File: src/rtl/ps2_pkg.sv
// Shared PS/2 constants, sender FSM state encoding and frame-bit helper.
package ps2_pkg;

  localparam logic [7:0] SC_0 = 8'h45;
  localparam logic [7:0] SC_1 = 8'h16;
  localparam logic [7:0] SC_2 = 8'h1E;
  localparam logic [7:0] SC_3 = 8'h26;
  localparam logic [7:0] SC_4 = 8'h25;
  localparam logic [7:0] SC_5 = 8'h2E;
  localparam logic [7:0] SC_6 = 8'h36;
  localparam logic [7:0] SC_7 = 8'h3D;
  localparam logic [7:0] SC_8 = 8'h3E;
  localparam logic [7:0] SC_9 = 8'h46;

  localparam logic [7:0] SC_BREAK = 8'hF0;

  localparam int unsigned PS2_FRAME_BITS = 11;

  typedef enum logic [1:0] {
    StIdle,
    StBitHi,
    StBitLo,
    StGap
  } state_e;

  // Cell idx of a frame: start 0, data LSB first, odd parity, stop 1.
  function automatic logic frame_bit(input logic [7:0] data, input logic [3:0] idx);
    logic [3:0] sel;
    sel = idx - 4'd1;
    if (idx == 4'd0) begin
      return 1'b0;
    end else if (idx <= 4'd8) begin
      return data[sel[2:0]];
    end else if (idx == 4'd9) begin
      return ~^data;
    end else begin
      return 1'b1;
    end
  endfunction

endpackage

File: src/rtl/digit_to_scan_code.sv
// Decimal digit to PS/2 set-2 make code; valid_o is low for digits 10..15.
module digit_to_scan_code
  import ps2_pkg::*;
(
  input  logic [3:0] digit_i,
  output logic [7:0] code_o,
  output logic       valid_o
);

  always_comb begin
    code_o  = 8'h00;
    valid_o = 1'b1;
    unique case (digit_i)
      4'd0:    code_o = SC_0;
      4'd1:    code_o = SC_1;
      4'd2:    code_o = SC_2;
      4'd3:    code_o = SC_3;
      4'd4:    code_o = SC_4;
      4'd5:    code_o = SC_5;
      4'd6:    code_o = SC_6;
      4'd7:    code_o = SC_7;
      4'd8:    code_o = SC_8;
      4'd9:    code_o = SC_9;
      default: valid_o = 1'b0;
    endcase
  end

endmodule

File: src/rtl/ps2_digit_sender.sv
// Device-side PS/2 emulator: sends make, F0, make for one decimal digit.
module ps2_digit_sender
  import ps2_pkg::*;
#(
  parameter int unsigned CLK_DIV    = 4000,
  parameter int unsigned GAP_CYCLES = 50000
) (
  input  logic       clk,
  input  logic       rst,
  input  logic [3:0] digit_in,
  input  logic       valid_in,
  input  logic       inhibit_in,
  output logic       ready_out,
  output logic       done_out,
  output logic       err_out,
  output logic       ps2_clk_out,
  output logic       ps2_data_out
);

  localparam int unsigned DivW = (CLK_DIV > 1) ? $clog2(CLK_DIV) : 1;
  localparam int unsigned GapW = (GAP_CYCLES > 1) ? $clog2(GAP_CYCLES) : 1;
  localparam logic [DivW-1:0] DivLast = DivW'(CLK_DIV - 1);
  localparam logic [GapW-1:0] GapLast = GapW'(GAP_CYCLES - 1);
  localparam logic [3:0]      LastBit = 4'(PS2_FRAME_BITS - 1);

  state_e          state_q, state_d;
  logic [DivW-1:0] div_q, div_d;
  logic [GapW-1:0] gap_q, gap_d;
  logic [3:0]      bit_q, bit_d;
  logic [1:0]      byte_q, byte_d;
  logic [7:0]      code_q, code_d;
  logic            clk_q, clk_d;
  logic            data_q, data_d;
  logic            done_q, done_d;
  logic            err_q, err_d;

  logic [7:0] dig_code;
  logic       dig_valid;
  logic [7:0] cur_byte;

  digit_to_scan_code u_map (
    .digit_i (digit_in),
    .code_o  (dig_code),
    .valid_o (dig_valid)
  );

  assign ready_out    = (state_q == StIdle) && !inhibit_in;
  assign done_out     = done_q;
  assign err_out      = err_q;
  assign ps2_clk_out  = clk_q;
  assign ps2_data_out = data_q;

  assign cur_byte = (byte_q == 2'd1) ? SC_BREAK : code_q;

  always_comb begin
    state_d = state_q;
    div_d   = div_q;
    gap_d   = gap_q;
    bit_d   = bit_q;
    byte_d  = byte_q;
    code_d  = code_q;
    clk_d   = clk_q;
    data_d  = data_q;
    done_d  = 1'b0;
    err_d   = 1'b0;
    unique case (state_q)
      StIdle: begin
        if (valid_in && ready_out) begin
          if (dig_valid) begin
            code_d  = dig_code;
            byte_d  = 2'd0;
            bit_d   = 4'd0;
            div_d   = '0;
            clk_d   = 1'b1;
            data_d  = frame_bit(dig_code, 4'd0);
            state_d = StBitHi;
          end else begin
            err_d = 1'b1;
          end
        end
      end
      StBitHi: begin
        if (div_q == DivLast) begin
          div_d   = '0;
          clk_d   = 1'b0;
          state_d = StBitLo;
        end else begin
          div_d = div_q + 1'b1;
        end
      end
      StBitLo: begin
        if (div_q == DivLast) begin
          div_d = '0;
          clk_d = 1'b1;
          if (bit_q == LastBit) begin
            gap_d   = '0;
            data_d  = 1'b1;
            state_d = StGap;
          end else begin
            bit_d   = bit_q + 4'd1;
            data_d  = frame_bit(cur_byte, bit_q + 4'd1);
            state_d = StBitHi;
          end
        end else begin
          div_d = div_q + 1'b1;
        end
      end
      StGap: begin
        if (gap_q == GapLast) begin
          if (byte_q == 2'd2) begin
            done_d  = 1'b1;
            state_d = StIdle;
          end else begin
            // Every frame opens with a 0 start bit, whatever the byte.
            byte_d  = byte_q + 2'd1;
            bit_d   = 4'd0;
            div_d   = '0;
            data_d  = 1'b0;
            state_d = StBitHi;
          end
        end else begin
          gap_d = gap_q + 1'b1;
        end
      end
      default: state_d = StIdle;
    endcase
  end

  always_ff @(posedge clk) begin
    if (rst) begin
      state_q <= StIdle;
      div_q   <= '0;
      gap_q   <= '0;
      bit_q   <= 4'd0;
      byte_q  <= 2'd0;
      code_q  <= 8'h00;
      clk_q   <= 1'b1;
      data_q  <= 1'b1;
      done_q  <= 1'b0;
      err_q   <= 1'b0;
    end else begin
      state_q <= state_d;
      div_q   <= div_d;
      gap_q   <= gap_d;
      bit_q   <= bit_d;
      byte_q  <= byte_d;
      code_q  <= code_d;
      clk_q   <= clk_d;
      data_q  <= data_d;
      done_q  <= done_d;
      err_q   <= err_d;
    end
  end

endmodule

File: config.mk
export PLATFORM = asap7
export DESIGN_NAME = ps2_digit_sender
export DESIGN_NICKNAME = d
export VERILOG_FILES = /design/src/rtl/ps2_pkg.sv /design/src/rtl/digit_to_scan_code.sv /design/src/rtl/ps2_digit_sender.sv
export SDC_FILE = /design/constraint.sdc
export NUM_CORES = 1
export LEC_CHECK = 0
export BUFFER_PORTS_ARGS = -buffer_cell BUFx4_ASAP7_75t_R
export CAP_MARGIN = 20
export CORE_ASPECT_RATIO = 0.8
export CORE_MARGIN = 1
export CORE_UTILIZATION = 45
export CORNER = TC
export CTS_CLUSTER_SIZE = 16
export DETAILED_ROUTE_END_ITERATION = 10
export GPL_TIMING_DRIVEN = 0
export MAX_ROUTING_LAYER = M5
export PLACE_DENSITY_LB_ADDON = 0.2
export SYNTH_ARGS = -nofsm -noshare
export SYNTH_HDL_FRONTEND = slang
export SYNTH_SLANG_ARGS = --single-unit
File: constraint.sdc
# times in ps, capacitances in fF
create_clock -name clk -period 715 [get_ports clk]
set_clock_uncertainty 15 [all_clocks]
set_input_delay 71.5 -clock clk [delete_from_list [all_inputs] [get_ports clk]]
set_output_delay 71.5 -clock clk [all_outputs]
set_load 10 [all_outputs]
==> summary.md, run 1 <==
| Metric | Value |
|---|---|
| Outcome | `completed` |
| Gate Count Post-Synth | `between 300 and 400` |
| Routed WL | `about 750 um` |
| Share of layout cells above drive strength 1 | `approximately a third` |
| Routed len/inst | `around 1.8 um` |
| M4 usage | `between 1.5 and 2%` |
| Final setup vio count | `0` |
| Initial drt markers | `56` |
| GP Congestion | `about 0.58` |
| Cell taking the most area after synthesis | `DFFHQNx1` |
| Critical path class | `reg2reg` |
| Pwr/cell area | `approximately 3300 nW/um^2` |
| Top Ports | `13` |
| Setup bufs post-CTS | `0` |
| Worst hold path type | `in2reg` |
| Slew HR | `77.94%` |
| Top FF cell, synth | `DFFHQNx1` |
| Buffers & Inverters on Critical Path | `2` |
| Pre-CTS setup slack | `approximately 340 ps` |
| Tot GR Track Use | `9.046%` |
| DP HPWL | `around 550 um` |
| Total number of vias | `2,979` |
| Area fraction of the dominant cell type after synthesis | `33.11%` |
| Final min period | `approximately 370 ps` |
| Worst EP arrival | `approximately 410 ps` |
| CP top delay family | `simple AND/OR/NAND/NOR gates` |
| Die Ht | `10.58 um` |
| GR peak layer | `M2` |
| DR pass1 iterations | `4` |
| Post-synth ARST share | `0%` |
| Clock Sinks | `47` |
| Synth unique cells | `38` |
| Full die area | `approximately 130 sq um` |
| Syn. warnings | `1` |
| CP endpoint kind | `flip-flop` |
| Post-cts resize count | `0` |
| Synth Cell Area | `41.39 sq um` |
| CP max-delay cell | `DFFHQNx1` |
| Number of global-route vias before repair | `between 2,000 and 3,000` |
| Final Hold Viols | `0` |
| RSZ-0062 raised after global routing | `false` |
| Fin crit share | `a little over half` |
| Worst-Skew Late Latency | `59 ps` |
| Initial Util | `between 40 and 50%` |
| Worst vdd ir | `between 1000 and 1500 uV` |
| Post-route cell area | `approximately 45 sq um` |
| Worst Setup SP | `bit_q[0]` |
| CP Launch Type | `flip-flop` |
| Row Count | `31` |
| First-pass GRT wire length | `approximately 1200 um` |
| Root buf cell | `BUFx4` |
| Grt M3 use | `roughly 12%` |
| DIE WIDTH | `12.72 um` |
| Fin nets | `362` |
| Setup_tns | `0 ps` |
| Worst-Margin Slew | `just over 70 ps` |
| HP Start | `rst` |
| Clock transition at path regs | `about 28 ps` |
| Largest net degree at the start of global routing | `15` |
| Max incr delay on CP | `between 70 and 80 ps` |
| Htree depth | `2` |
| R2r startpoint | `bit_q[0]` |
| Dpl cells | `between 400 and 500` |
| CP cell instances | `INVx1 > OR4x2 > OR4x2 > AO21x2 > BUFx6f > OAI21x1 > AND3x2` |
| Post-synthesis sequential area ratio | `between 30% and 40%` |
| Number of inserted diodes | `0` |
| Static Leak | `~42 nW` |
| Congestion Overflow GR | `0` |
| Area contributors post-synth | `DFFHQNx1, AO21x1, INVx1` |
| Fin. max-slew vios | `0` |
| #FFs+latches synth | `47` |
| M2 Use GR | `between 10% and 20%` |
| Core Util, Final | `between 50 and 60%` |
| Hold buffer count at CTS | `0` |
| Via density | `7.144` |
| Placement Cell Area | `44.02 sq um` |
| Max Cap Viol | `0` |
| Smallest hold slack | `roughly 35 ps` |
| CP max FO | `10` |
| Avg Inst Size Synth | `between 0.1 and 0.15 sq um` |
| Worst path required time | `around 750 ps` |
| Achievable frequency | `approximately 2.7 GHz` |
| Fin cells | `417` |
| TritonCTS clock tree | `built` |
| Final worst slack | `approximately 340 ps` |
| DR DRC count | `0` |
| TritonCTS buffer count | `5` |
| Post-DRT Antenna Nets | `0` |
| Core box area | `89.49 sq um` |
| Crit path top cell by count | `OR4x2` |
| Net Count, Synth | `~350` |
| Synth-to-layout area growth | `8.523%` |
| Port Buf Inserts | `8` |
| Pwr Total | `around 150 uW` |
| CTS Buffer Depth | `2` |
[cell usage after synthesis (5+ instances only)]
| library cell | number |
|---|---|
| BUFx2 | 10 |
| OR4x1 | 12 |
| OR3x1 | 20 |
| XNOR2x2 | 8 |
| AOI21x1 | 10 |
| AND2x2 | 12 |
| DFFHQNx1 | 47 |
| AO32x1 | 5 |
| AND4x1 | 5 |
| NAND2x1 | 14 |
| AND3x1 | 16 |
| OAI21x1 | 16 |
| OR4x2 | 5 |
| INVx1 | 48 |
| AO21x1 | 28 |
| OA211x2 | 17 |
| NOR2x1 | 10 |
| OA21x2 | 16 |
| OR2x2 | 10 |
[layout make-up]
cell class / instances / area (sq um)
sequential: 47 / 13.71
clock buffer: 7 / 0.8311
buffer: 16 / 1.575
clock inverter: 1 / 0.07290
multi-input combinational: 228 / 24.01
tap: 62 / 1.808
timing repair buffer: 8 / 0.8165
fill: 505 / 44.57
inverter: 48 / 2.100
[layer usage]
layer	vias to the layer above	wire [um]
M1	1221	-
M2	1622	358
M3	126	332
M4	10	45
M5	0	9
M6	0	0
M7	-	0
[logic make-up after synthesis]
logic type	Yosys count	synth area share [%]
AND/OR/NAND/NOR	117	27.02
AO/OA/AOI/OAI	100	26.73
buffers and inverters	64	8.876
flip-flops	47	33.11
XOR/XNOR	11	4.262
[cell usage in the layout (no fill, tap or decap), types with 3 or more instances in the layout]
master,Yosys,final
XNOR2x2,8,8
OA211x2,17,17
OR4x1,12,12
NOR2x1,10,10
OR2x2,10,10
DFFHQNx1,47,47
AND4x1,5,5
NOR3x1,3,3
OA21x2,16,16
AOI21x1,10,10
AO32x1,5,5
AND3x1,16,16
OAI21x1,16,16
XOR2x2,3,3
BUFx2,10,10
OR3x1,20,20
BUFx4,0,13
INVx1,48,48
OR4x2,5,5
AO21x1,28,28
BUFx6f,4,4
AND2x2,12,12
NAND2x1,14,14
[where the power goes]
group	switching (mW)	leakage [nW]	total (mW)	internal [mW]
combinational	0.0116	31.0	0.0222	0.0106
clock	0.0264	1.12	0.0481	0.0217
sequential	0.000996	10.3	0.0798	0.0788
[state kept, by name (all words and copies together), names as in the netlist]
name          flops
ps2_data_out      1
bit_q             4
done_out          1
err_out           1
div_q            12
state_q           2
byte_q            2
code_q            7
gap_q            16
ps2_clk_out       1
[path summary, 6_finish.rpt]
path	endpoint	slack [ps]	cells after the start
hold / removal	ps2_clk_out	35	2
hold reg to reg	gap_q[6]	44	1
setup reg to reg	gap_q[14]	341	7
setup / recovery	gap_q[14]	341	7
No activity file was read; power rests on OpenSTA's default activity.
==> run 2: changes to the inputs <==
- clock period: 715 -> 370 ps (I/O delays scaled with it)
==> run 2 against run 1 <==
Via count about the same. Sequential power up 93%. Core utilization up 0.57 points. Largest cell class unchanged. Non-clock buffer count up 6. Critical endpoint unchanged.
==> summary.md, run 2 (synthesized netlist as in run 1, its figures left out) <==
| Metric | Value |
|---|---|
| Setup_tns | `0 ps (unchanged)` |
| Port Buf Inserts | `8 (unchanged)` |
| CTS Buffer Depth | `2 (unchanged)` |
| GP Congestion | `0.5774 (unchanged)` |
| Via density | `7.045 (-1.4%)` |
| Sw Pwr | `75.38 uW (+93%)` |
| Most frequent cells in the layout | `INVx1, DFFHQNx1, AO21x1` |
| Total number of vias | `2,980 (+0.034%)` |
| Max Cap Viol | `0 (unchanged)` |
| Full die area | `134.6 sq um (unchanged)` |
| CP endpoint kind | `flip-flop` |
| Synth-to-layout area growth | `9.756%` |
| Number of fill cells in the layout | `506 (+0.20%)` |
| RSZ-0062 raised after global routing | `false` |
| Worst vdd ir | `2010 uV (+92%)` |
| Pwr/cell area | `6406 nW/um^2 (+92%)` |
| Initial drt markers | `59 (+5.4%)` |
| DR pass1 iterations | `4 (unchanged)` |
| Row Count | `31 (unchanged)` |
| Share of layout cells above drive strength 1 | `34.35% (+1.7 points)` |
| Number of global-route vias before repair | `2,737 (+0.37%)` |
| Worst path required time | `403 ps (-345 ps)` |
| Most common cell after layout, fill and taps aside | `INVx1` |
| DR DRC count | `0 (unchanged)` |
| Clock transition at path regs | `28 ps (about the same)` |
| Fin cells | `423 (+1.4%)` |
| Static Leak | `43.37 nW (+2.2%)` |
| Routed len/inst | `1.771 um (-0.89%)` |
| Post-DRT Antenna Nets | `0 (unchanged)` |
| Final setup vio count | `0 (unchanged)` |
| Largest regs | `gap_q (16), div_q (12), code_q (7)` |
| TritonCTS clock tree | `built` |
| TritonCTS buffer count | `5 (unchanged)` |
| Hold Crit Depth | `3 (+1)` |
| Worst EP arrival | `395 ps (-11 ps)` |
| Slew HR | `77.13% (-0.81 points)` |
| Power share of the combinational group | `15.2% (+0.4 points)` |
| DP HPWL | `551.3 um (unchanged)` |
| Top reg by flops | `gap_q` |
| DIE WIDTH | `12.72 um (unchanged)` |
| Largest net degree at the start of global routing | `15 (unchanged)` |
| Worst-Skew Late Latency | `59 ps (about the same)` |
| Fin. max-slew vios | `0 (unchanged)` |
| Final min period | `362.4 ps (-11.43 ps)` |
| Tot GR Track Use | `9.080% (+0.034 points)` |
| Number of inserted diodes | `0 (unchanged)` |
| Worst reg2reg path depth | `7 (unchanged)` |
| Congestion Overflow GR | `0 (unchanged)` |
| Routed WL | `749 um (+0.54%)` |
| Max FFs per register | `16 (unchanged)` |
| Fin crit share | `97.95% (+46 points)` |
| Critical path class | `reg2reg` |
| CP Launch Type | `flip-flop` |
| Pwr Total | `291.0 uW (+94%)` |
| Achievable frequency | `2.759 GHz (+3.2%)` |
| Int Pwr | `215.6 uW (+94%)` |
| Worst-Margin Slew | `73.20 ps (+2.605 ps)` |
| Outcome | `completed` |
| CP max FO | `10 (unchanged)` |
| Core Util, Final | `50.77% (+0.57 points)` |
| Top Ports | `13 (unchanged)` |
| First-pass GRT wire length | `1250 um (+0.48%)` |
| Fin nets | `368 (+1.7%)` |
| Core box area | `89.49 sq um (unchanged)` |
| Smallest hold slack | `4.799 ps (-29.88 ps)` |
| Clock Sinks | `47 (unchanged)` |
| Initial Util | `46.25% (unchanged)` |
| Final Hold Viols | `0 (unchanged)` |
| Clk network pwr share | `31.8% (-0.3 points)` |
| Dpl cells | `409 (unchanged)` |
| Root buf cell | `BUFx4` |
| Sw frac | `25.90% (-0.091 points)` |
| Register share of total power | `53.0% (about the same)` |
| Htree depth | `2 (unchanged)` |
| Die Ht | `10.58 um (unchanged)` |
| Worst hold path type | `in2reg` |
## run 2: changes by cell type in the layout (fill, tap and decap cells not counted), sizes merged
cell,previous run,this run
BUF,31,37
## run 2: metal layers
layer	GRT usage, %	vias to the layer above	routed length [um]
M5	1.433	0	9
M3	12.17	115	334
M2	18.48	1622	363
M6	-	0	0
M1	-	1233	-
M7	-	-	0
M4	1.973	10	41
## run 2: final timing paths
kind	startpoint	end	slack [ps]
setup / recovery	div_q[0]	gap_q[14]	8
hold / removal	digit_in[3]	err_out	5
setup reg to reg	div_q[0]	gap_q[14]	8
hold reg to reg	code_q[2]	code_q[2]	45
## run 2: what timing repair did
item | in CTS | in global routing
endpoints found under the setup margin | 0 | 6
setup buffers | 0 | 3
hold buffers | 3 | 0
gates resized for setup | 0 | 2
endpoints found under the hold margin | 2 | 0
## run 2: through the flow
step | instance area [sq um] | worst slack (ps)
2_1_floorplan | 41.39 | 24.14
3_3_place_gp | 44.02 | -2.554
3_5_place_dp | 44.02 | -0.6316
4_1_cts | 45.14 | 0.2355
5_1_grt | 45.43 | 0.0004718
6_report | 45.43 | 7.575
## run 2: final cells by class
class | instances | area (sq um) | share of cell area [%]
clock inverters | 1 | 0.07290 | 0.1605
inverters | 48 | 2.114 | 4.653
repair buffers | 14 | 1.298 | 2.856
clock buffers | 7 | 0.8311 | 1.829
plain buffers | 16 | 1.575 | 3.466
flip-flops and latches | 47 | 13.72 | 30.20
multi-input cells | 228 | 24.01 | 52.86
well taps | 62 | 1.808 | 3.979
## run 2: worst max-delay path: stages (launching register included)
cell	delay [ps]
DFFHQNx2	72
OR5x1	62
OR2x6	36
OR4x2	56
AO21x2	40
BUFx6f	25
OAI21x1	14
AND3x2	28
## run 2: power groups by stage
stage / sequential [mW] / clock, mW / combinational, mW
finish: 0.154 / 0.0927 / 0.0442
global route: 0.154 / 0.0972 / 0.0463
CTS: 0.154 / 0.0943 / 0.0433
detailed placement: 0.161 / 0 / 0.0428
global placement: 0.161 / 0 / 0.0427
floorplan: 0.161 / 0 / 0.0366
==> run 3: changes to the inputs <==
- PLACE_DENSITY_LB_ADDON: 0.2 -> 0.05
- SLEW_MARGIN: unset -> 20
==> run 3 against run 2 <==
Combinational power about the same. Register-to-register slack improved by 3 ps. Cell count shrank 0.24%. Via count is 0.57% lower. First-iteration DRC count increased by 1.7%. Maximum frequency increased by 0.94%. Core utilization is 0.081 points lower. Clock-buffer cell count unchanged. Critical path depth is the same. Non-clock buffer count fell by 1.
==> summary.md, run 3 (synthesized netlist as in run 1, its figures left out) <==
| Metric | Value |
|---|---|
| Clock transition at path regs | `27 ps (about the same)` |
| Root buf cell | `BUFx4` |
| Static Leak | `43.28 nW (-0.19%)` |
| CP max-delay cell | `DFFHQNx1` |
| Dpl cells | `409 (unchanged)` |
| Initial Util | `46.25% (unchanged)` |
| Htree depth | `2 (unchanged)` |
| CP cell instances | `INVx2 > OR4x2 > OR4x2 > AO21x2 > BUFx6f > OAI21x1 > AND3x2` |
| Top reg by flops | `gap_q` |
| Full die area | `134.6 sq um (unchanged)` |
| Fin cells | `422 (-0.24%)` |
| Die Ht | `10.58 um (unchanged)` |
| Row Count | `31 (unchanged)` |
| Synth-to-layout area growth | `9.580%` |
| Clock Sinks | `47 (unchanged)` |
| Fin crit share | `97.04% (-0.91 points)` |
| Core Util, Final | `50.68% (-0.081 points)` |
| Total number of vias | `2,963 (-0.57%)` |
| CP max FO | `10 (unchanged)` |
| DP HPWL | `556.1 um (+0.87%)` |
| DIE WIDTH | `12.72 um (unchanged)` |
| Worst reg2reg endpoint | `gap_q[14]` |
| Number of global-route vias before repair | `2,686 (-1.9%)` |
| Final min period | `359.0 ps (-3.385 ps)` |
| R2r startpoint | `bit_q[0]` |
| Fin nets | `367 (-0.27%)` |
| Largest regs | `gap_q (16), div_q (12), code_q (7)` |
| Max incr delay on CP | `81 ps (+9 ps)` |
| DR pass1 iterations | `3 (-1)` |
| Congestion Overflow GR | `0 (unchanged)` |
| Pwr Total | `289.9 uW (-0.39%)` |
| Top Ports | `13 (unchanged)` |
| Worst reg2reg path depth | `7 (unchanged)` |
| Crit path top cell by count | `OR4x2` |
| Hold Crit Depth | `2 (-1)` |
| Outcome | `completed` |
| Worst path required time | `403 ps (about the same)` |
| Final Hold Viols | `0 (unchanged)` |
| TritonCTS buffer count | `5 (unchanged)` |
| Share of layout cells above drive strength 1 | `33.89% (-0.46 points)` |
| DR DRC count | `0 (unchanged)` |
| Worst-Skew Late Latency | `59 ps (about the same)` |
| Worst-Margin Slew | `73.93 ps (+0.7274 ps)` |
| Via density | `7.021 (-0.33%)` |
| Routed len/inst | `1.773 um (+0.10%)` |
| CTS Buffer Depth | `2 (unchanged)` |
| Placement Cell Area | `44.02 sq um (unchanged)` |
| CP Capture Point | `gap_q[14]` |
| Slew HR | `76.90% (-0.23 points)` |
| Max Cap Viol | `0 (unchanged)` |
| Core box area | `89.49 sq um (unchanged)` |
| Max FFs per register | `16 (unchanged)` |
| TritonCTS clock tree | `built` |
| Routed WL | `748 um (-0.13%)` |
| Worst hold path type | `in2reg` |
| Worst EP arrival | `392 ps (-3 ps)` |
| RSZ-0062 raised after global routing | `false` |
| Tot GR Track Use | `9.098% (+0.019 points)` |
| Final worst slack | `10.96 ps (+3.385 ps)` |
| GP Congestion | `0.5774 (unchanged)` |
| R2r setup slk | `11 ps (+3 ps)` |
| Worst vdd ir | `3331 uV (+66%)` |
| Pwr/cell area | `6391 nW/um^2 (-0.23%)` |
| Port Buf Inserts | `8 (unchanged)` |
| Final setup vio count | `0 (unchanged)` |
| CP Launch Type | `flip-flop` |
| Number of inserted diodes | `0 (unchanged)` |
| Pre-CTS setup slack | `-1.479 ps (-0.8471 ps)` |
| Largest net degree at the start of global routing | `15 (unchanged)` |
| First-pass GRT wire length | `1232 um (-1.4%)` |
| Post-DRT Antenna Nets | `0 (unchanged)` |
| CP endpoint kind | `flip-flop` |
| Critical path class | `reg2reg` |
| Most frequent cells in the layout | `INVx1, DFFHQNx1, AO21x1` |
| Post-route cell area | `45.36 sq um (-0.16%)` |
| Worst Setup SP | `bit_q[0]` |
| Initial drt markers | `60 (+1.7%)` |
| Achievable frequency | `2.785 GHz (+0.94%)` |
| Fin. max-slew vios | `0 (unchanged)` |
[run 3: changes by cell type in the layout (fill, tap and decap cells not counted)]
cell / delta
BUFx2: -2
BUFx3: +1
DFFHQNx1: +1
DFFHQNx2: -1
[run 3: power by group]
group | internal [mW] | switching, mW | total (mW) | leakage [nW]
clock network | 0.0419 | 0.0496 | 0.0916 | 1.12
logic | 0.0214 | 0.0229 | 0.0443 | 31.9
registers | 0.152 | 0.00173 | 0.154 | 10.3
total | 0.216 | 0.0742 | 0.290 | 43.3
[run 3: cell type report]
type / count / area (sq um)
buffer: 16 / 1.575
inverter: 48 / 2.114
clock inverter: 1 / 0.07290
fill: 469 / 44.13
timing repair buffer: 13 / 1.239
multi-input combinational: 228 / 24.01
sequential: 47 / 13.71
clock buffer: 7 / 0.8311
tap: 62 / 1.808
[run 3: worst min path at each step]
stage,slack [ps],end,startpoint
2_1_floorplan,42,gap_q[6],gap_q[6]
3_3_place_gp,45,code_q[2],code_q[2]
3_5_place_dp,45,code_q[2],code_q[2]
4_1_cts,0.5,code_q[6],digit_in[2]
5_1_grt,0.8,ps2_clk_out,rst
6_report,2,ps2_clk_out,rst
[run 3: critical path: cells and delay by family, from the launching register on]
| family | cells | cell delay (ps) |
|---|---|---|
| compound gates | 2 | 53 |
| buf+inv | 2 | 56 |
| simple gates | 3 | 140 |
| flops | 1 | 81 |
[run 3: metal layers]
metal / vias up / GRT usage [%] / wire length, um
M7: - / - / 0
M6: 0 / - / 0
M2: 1618 / 18.52 / 371
M1: 1231 / - / -
M3: 101 / 12.26 / 323
M5: 0 / 1.433 / 9
M4: 13 / 1.885 / 44
[run 3: per-stage QoR]
stage | hold slack (ps) | setup TNS [ps]
after global routing | 0.8036 | 0
final | 1.965 | 0
after detailed placement | 45.08 | -1.479
after floorplan | 42.12 | 0
after CTS | 0.4739 | 0
after global placement | 44.68 | -13.63
[run 3: repair_timing]
item,in CTS,in global routing
hold buffers,0,1
setup buffers,0,4
resized for setup,1,0
endpoints found under the hold margin,0,1
setup endpoints to repair,1,4
